File: config.mk
export PLATFORM = ihp-sg13g2
export DESIGN_NAME = matrix_multiply_pipe
export DESIGN_NICKNAME = d
export VERILOG_FILES = /design/src/rtl/matrix_multiply_pipe.sv
export SDC_FILE = /design/constraint.sdc
export NUM_CORES = 2
export LEC_CHECK = 0
export BUFFER_PORTS_ARGS = -buffer_cell sg13g2_buf_2
export CAP_MARGIN = 25
export CORE_UTILIZATION = 33
export DETAILED_ROUTE_END_ITERATION = 10
export HOLD_SLACK_MARGIN = 0.02
export PLACE_DENSITY = 0.45
export SYNTH_ARGS = -nofsm -noshare
export SYNTH_HDL_FRONTEND = slang
export SYNTH_SLANG_ARGS = --single-unit
File: constraint.sdc
create_clock -name clk -period 4.7 [get_ports clk]
set_clock_uncertainty 0.1 [all_clocks]
set_input_delay 0.705 -clock clk [delete_from_list [all_inputs] [get_ports clk]]
set_output_delay 0.705 -clock clk [all_outputs]
set_load 0.03 [all_outputs]
File: src/rtl/matrix_multiply_pipe.sv
// Runtime-sized C = A * B engine: one signed MAC lane per C column, A element broadcast to all lanes.
// Optional SATURATE_EN: clamp C on narrowing instead of two's-complement wrap.
module matrix_multiply_pipe #(
    parameter int SIZE_COUNT = 8,
    parameter int SIZE_WIDTH = $clog2(SIZE_COUNT) + 1,
    parameter int ADDR_WIDTH = 32,
    parameter int DATA_WIDTH = 16,
    parameter int ACC_WIDTH  = 2*DATA_WIDTH + $clog2(SIZE_COUNT),
    parameter int FRAC_BITS  = 0,
    parameter int RD_LATENCY = 1
) (
    input  logic                             clk,
    input  logic                             reset,
    input  logic                             start,
    input  logic [SIZE_WIDTH-1:0]            mat_a_rows,
    input  logic [SIZE_WIDTH-1:0]            mat_a_cols,
    input  logic [SIZE_WIDTH-1:0]            mat_b_cols,
    output logic                             busy,
    output logic                             done,
    output logic                             error,
    output logic                             mat_a_read,
    output logic [ADDR_WIDTH-1:0]            mat_a_address,
    input  logic [SIZE_COUNT*DATA_WIDTH-1:0] mat_a_read_data,
    output logic                             mat_b_read,
    output logic [ADDR_WIDTH-1:0]            mat_b_address,
    input  logic [SIZE_COUNT*DATA_WIDTH-1:0] mat_b_read_data,
    output logic                             mat_c_write,
    input  logic                             mat_c_ready,
    output logic [ADDR_WIDTH-1:0]            mat_c_address,
    output logic [SIZE_COUNT*DATA_WIDTH-1:0] mat_c_write_data,
    output logic [SIZE_COUNT-1:0]            mat_c_write_mask
);

    localparam int PW  = 2*DATA_WIDTH;
    localparam int DCW = $clog2(RD_LATENCY) + 1;

    typedef enum logic [2:0] {S_IDLE, S_ISSUE, S_DRAIN, S_WRITE, S_DONE} state_t;

    function automatic logic signed [DATA_WIDTH-1:0] narrow(input logic signed [ACC_WIDTH-1:0] acc);
`ifdef SATURATE_EN
        logic signed [ACC_WIDTH-1:0] s;
        logic signed [ACC_WIDTH-1:0] sat_max;
        logic signed [ACC_WIDTH-1:0] sat_min;
        sat_max = {{(ACC_WIDTH-DATA_WIDTH+1){1'b0}}, {(DATA_WIDTH-1){1'b1}}};
        sat_min = {{(ACC_WIDTH-DATA_WIDTH+1){1'b1}}, {(DATA_WIDTH-1){1'b0}}};
        s = acc >>> FRAC_BITS;
        if (s > sat_max)      narrow = sat_max[DATA_WIDTH-1:0];
        else if (s < sat_min) narrow = sat_min[DATA_WIDTH-1:0];
        else                  narrow = s[DATA_WIDTH-1:0];
`else
        narrow = DATA_WIDTH'(acc >>> FRAC_BITS);
`endif
    endfunction

    state_t                          state_q;
    logic [SIZE_WIDTH-1:0]           m_q, n_q, p_q, i_q, k_q;
    logic [DCW-1:0]                  drain_q;
    logic                            error_q;
    logic [RD_LATENCY-1:0]           vld_p;
    logic [SIZE_WIDTH-1:0]           tag_p [RD_LATENCY];
    logic signed [ACC_WIDTH-1:0]     acc_q [SIZE_COUNT];
    logic signed [ACC_WIDTH-1:0]     acc_d [SIZE_COUNT];
    logic signed [DATA_WIDTH-1:0]    a_elem;
    logic signed [DATA_WIDTH-1:0]    b_lane [SIZE_COUNT];
    logic signed [PW-1:0]            prod [SIZE_COUNT];
    logic [SIZE_COUNT*DATA_WIDTH-1:0] c_data_q;
    logic [SIZE_COUNT-1:0]           mask_q;
    logic                            size_bad;

    assign busy             = (state_q != S_IDLE);
    assign done             = (state_q == S_DONE);
    assign error            = error_q;
    assign mat_a_read       = (state_q == S_ISSUE);
    assign mat_b_read       = (state_q == S_ISSUE);
    assign mat_a_address    = ADDR_WIDTH'(i_q);
    assign mat_b_address    = ADDR_WIDTH'(k_q);
    assign mat_c_write      = (state_q == S_WRITE);
    assign mat_c_address    = ADDR_WIDTH'(i_q);
    assign mat_c_write_data = c_data_q;
    assign mat_c_write_mask = mask_q;

    assign size_bad = (mat_a_rows == '0) || (mat_a_rows > SIZE_WIDTH'(SIZE_COUNT)) ||
                      (mat_a_cols == '0) || (mat_a_cols > SIZE_WIDTH'(SIZE_COUNT)) ||
                      (mat_b_cols == '0) || (mat_b_cols > SIZE_WIDTH'(SIZE_COUNT));

    // Read-return stage: the tagged A element is broadcast and every lane accumulates.
    always_comb begin
        a_elem = '0;
        for (int j = 0; j < SIZE_COUNT; j++) begin
            if (tag_p[RD_LATENCY-1] == SIZE_WIDTH'(j))
                a_elem = mat_a_read_data[j*DATA_WIDTH +: DATA_WIDTH];
        end
        for (int j = 0; j < SIZE_COUNT; j++) begin
            b_lane[j] = mat_b_read_data[j*DATA_WIDTH +: DATA_WIDTH];
            prod[j]   = PW'(a_elem) * PW'(b_lane[j]);
            acc_d[j]  = acc_q[j];
            if (vld_p[RD_LATENCY-1])
                acc_d[j] = acc_q[j] + ACC_WIDTH'(prod[j]);
        end
    end

    always_ff @(posedge clk) begin
        tag_p[0] <= k_q;
        for (int s = 1; s < RD_LATENCY; s++)
            tag_p[s] <= tag_p[s-1];
    end

    always_ff @(posedge clk or negedge reset) begin
        if (!reset) begin
            state_q  <= S_IDLE;
            m_q      <= '0;
            n_q      <= '0;
            p_q      <= '0;
            i_q      <= '0;
            k_q      <= '0;
            drain_q  <= '0;
            error_q  <= 1'b0;
            vld_p    <= '0;
            c_data_q <= '0;
            mask_q   <= '0;
            for (int j = 0; j < SIZE_COUNT; j++)
                acc_q[j] <= '0;
        end else begin
            error_q  <= 1'b0;
            vld_p[0] <= (state_q == S_ISSUE);
            for (int s = 1; s < RD_LATENCY; s++)
                vld_p[s] <= vld_p[s-1];
            for (int j = 0; j < SIZE_COUNT; j++)
                acc_q[j] <= acc_d[j];
            case (state_q)
                S_IDLE: begin
                    if (start) begin
                        m_q <= mat_a_rows;
                        n_q <= mat_a_cols;
                        p_q <= mat_b_cols;
                        if (size_bad) begin
                            error_q <= 1'b1;
                        end else begin
                            i_q     <= '0;
                            k_q     <= '0;
                            state_q <= S_ISSUE;
                            for (int j = 0; j < SIZE_COUNT; j++)
                                acc_q[j] <= '0;
                        end
                    end
                end
                S_ISSUE: begin
                    if (k_q == n_q - SIZE_WIDTH'(1)) begin
                        drain_q <= '0;
                        state_q <= S_DRAIN;
                    end else begin
                        k_q <= k_q + SIZE_WIDTH'(1);
                    end
                end
                S_DRAIN: begin
                    // acc_d already includes the final product returning this cycle.
                    if (drain_q == DCW'(RD_LATENCY - 1)) begin
                        for (int j = 0; j < SIZE_COUNT; j++) begin
                            c_data_q[j*DATA_WIDTH +: DATA_WIDTH] <=
                                (SIZE_WIDTH'(j) < p_q) ? narrow(acc_d[j]) : '0;
                            mask_q[j] <= (SIZE_WIDTH'(j) < p_q);
                        end
                        state_q <= S_WRITE;
                    end else begin
                        drain_q <= drain_q + DCW'(1);
                    end
                end
                S_WRITE: begin
                    if (mat_c_ready) begin
                        if (i_q == m_q - SIZE_WIDTH'(1)) begin
                            state_q <= S_DONE;
                        end else begin
                            i_q     <= i_q + SIZE_WIDTH'(1);
                            k_q     <= '0;
                            state_q <= S_ISSUE;
                            for (int j = 0; j < SIZE_COUNT; j++)
                                acc_q[j] <= '0;
                        end
                    end
                end
                S_DONE:  state_q <= S_IDLE;
                default: state_q <= S_IDLE;
            endcase
        end
    end

endmodule
==> metrics.cfg <==
[outcome]
status = complete, no violations

[worst_setup_path]
critPathArrivalTime_ns = 4.72
crit_type = register to register
startpoint_type = register
critPathMaxStageDelay_ns = 0.26
critPathRequiredTime_ns = 4.80
critical_path.slowest_cell = dfrbpq_2
worstSetupEndpointType = register
crit_fanout = 8

[yosys]
ys_ff_latch = 293
avgSynthCellArea_um2 = 11.31
synth.distinct_cells = 45
syn-cell-area_mm2 = 0.1168
ys_seq_area_frac = 0.1229
yosys_warnings = 1
postSynthCellCount = 10330

[finish]
drive_above_1_share = 0.09110
antenna_cells = 0
finalCoreUtilization = 0.3695
final_cell_mix = buf_1, xnor2_1, nand2_1
layout_commonest_cell = buf_1
nNetsFinal = 12130
multi_input_area_mm2 = 0.08736
nFillCells = 24020
area_growth_pct = 11.56
final-seq-area_mm2 = 0.01436

[clock_tree]
worstSkewPairLatency_ns = 0.34
cts.clk_slew.worst_paths_ns = 0.03
clockBufferDepth = 3
numCtsBuffers = 47
cts_sinks = 293
htree_num_levels = 3
ctsHoldBuffers = 0
root_buffer = buf_16
cts_tree = built

[placement]
place_congestion = 0.5383
io_buffers = 425
dp_slack_ns = -0.2781
hpwlAfterDp_mm = 333.5

[timing]
setup_ws_ns = 0.07977
setup_tns_ns = 0
fin_crit_ns = 4.620
slew_headroom = 0.4083
max_freq_ghz = 0.2164
drv_slew = 0
timing.hold.ws_ns = 0.1828
fin_crit_sh = 0.9830
rsz0062_at_grt = true
worstMarginPinSlew_ns = 1.484
finalSetupViolCount = 0
drv_fanout = 0
hold_violations = 0

[detailed_routing]
routed_wl_mm = 389.3
vias = 72090
viasPerCell = 6.075
drc = 0
drt_iter0_drc = 4747
final_antenna_net_count = 0
wl_per_cell_um = 32.80
first_pass_iters = 5

[global_routing]
grt_max_degree = 9
grt_pass1_vias = 70130
top_usage_layer = Metal2
grt_usage = 0.1216
metal4_usage = 0.003452
overflow = 0
antenna_found_initial = 10
grt_util_metal3 = 0.2274
grt_pass1_wl_mm = 547.5
gr-usage-metal2 = 0.2556

[floorplan]
start_util = 0.3312
tapCellCount = 0
fp-row-count = 157
design.die.area_mm2 = 0.3968
die_y_um = 630.0
io_pins = 510
core_area_mm2 = 0.3527
die_w_um = 630.0

[flow_run]
drv_cap = 0

[hold_path]
hold_path_class = register to register

-- final timing paths --
check	start	endpoint	slack, ns	cells past startpoint
max in group asynchronous	reset	acc_q[223]	2.68	5
worst max register to register	tag_p[0][1]	mat_c_write_data[94]	0.08	32
worst max-delay path	tag_p[0][1]	mat_c_write_data[94]	0.08	32
min in group asynchronous	reset	mat_c_write_mask[0]	0.86	2
worst min register to register	mat_c_write_data[39]	mat_c_write_data[39]	0.18	2
worst min-delay path	mat_c_write_data[39]	mat_c_write_data[39]	0.18	2
-- through the flow --
step / cell area, um^2 / std cells
3_3_place_gp: 126400 / 11680
6_report: 130300 / 11870
5_1_grt: 130300 / 11870
2_1_floorplan: 117400 / 10420
3_5_place_dp: 126400 / 11680
4_1_cts: 128700 / 11740
-- what timing repair did --
item,4_1_cts,5_1_grt
setup endpoints to repair,17,66
setup buffers,8,129
pin swaps,7,171
gates resized for setup,5,127
-- synth_stat cells, drive strengths merged --
cell type / count / share of area
a21o: 215 / 0.023
a21oi: 761 / 0.061
a221oi: 113 / 0.014
a22oi: 240 / 0.022
and2: 278 / 0.022
and3: 47 / 0.0051
and4: 28 / 0.0035
buf: 1330 / 0.12
dfrbpq: 293 / 0.12
inv: 334 / 0.016
mux2: 110 / 0.017
mux4: 7 / 0.0023
nand2: 1518 / 0.095
nand2b: 201 / 0.016
nand3: 244 / 0.019
nand3b: 40 / 0.0043
nand4: 71 / 0.0066
nor2: 884 / 0.055
nor2b: 153 / 0.012
nor3: 140 / 0.011
nor4: 39 / 0.0045
o21ai: 1008 / 0.078
or2: 187 / 0.015
or3: 40 / 0.0043
or4: 10 / 0.0012
tiehi: 1 / 0.000062
tielo: 1 / 0.000062
xnor2: 1585 / 0.20
xor2: 452 / 0.056
-- registers in the layout, indices dropped and copies added, names as in the netlist --
name and cells:
i_q 4, error 1, state_q 3, mat_c_write_data 128, tag_p 4, m_q 4, n_q 4, k_q 4
vld_p 1, p_q 4, mat_c_write_mask 8, acc_q 128
-- worst max-delay path, delay by kind of cell (launching register included) --
family                 cells  cell delay, ns
AND/OR/NAND/NOR            6            0.71
flip-flops                 1            0.26
AO/OA/AOI/OAI             10            1.44
buffers and inverters      9            1.01
multiplexers               2            0.30
XOR/XNOR                   5            0.68
-- final cells by class --
| class | count | area share |
|---|---|---|
| Tie cell | 88 | 0.004901 |
| Multi-Input combinational cell | 8371 | 0.6704 |
| Inverter | 334 | 0.01406 |
| Sequential cell | 293 | 0.1102 |
| Clock inverter | 4 | 0.0002228 |
| Clock buffer | 50 | 0.01724 |
| Timing Repair Buffer | 2726 | 0.1830 |
-- logic make-up after synthesis --
group | count (synthesis) | synth area share
buffers and inverters | 1664 | 0.1315
AOI/OAI and AO/OA | 2337 | 0.1989
xor gates and xnor gates | 2037 | 0.2531
muxes | 117 | 0.01937
and+or+nand+nor | 3880 | 0.2741
DFF | 293 | 0.1229
other | 2 | 0.0001243
-- routing by layer --
layer	routed length (um)	up-vias
Metal2	176200	33340
Metal4	15350	81
Metal1	-	36580
Metal5	1238	-
Metal3	196500	2085
Power is left out: the tool's default activity adds up to more than one toggle a clock period on the data nets, which glitch-free logic cannot reach.
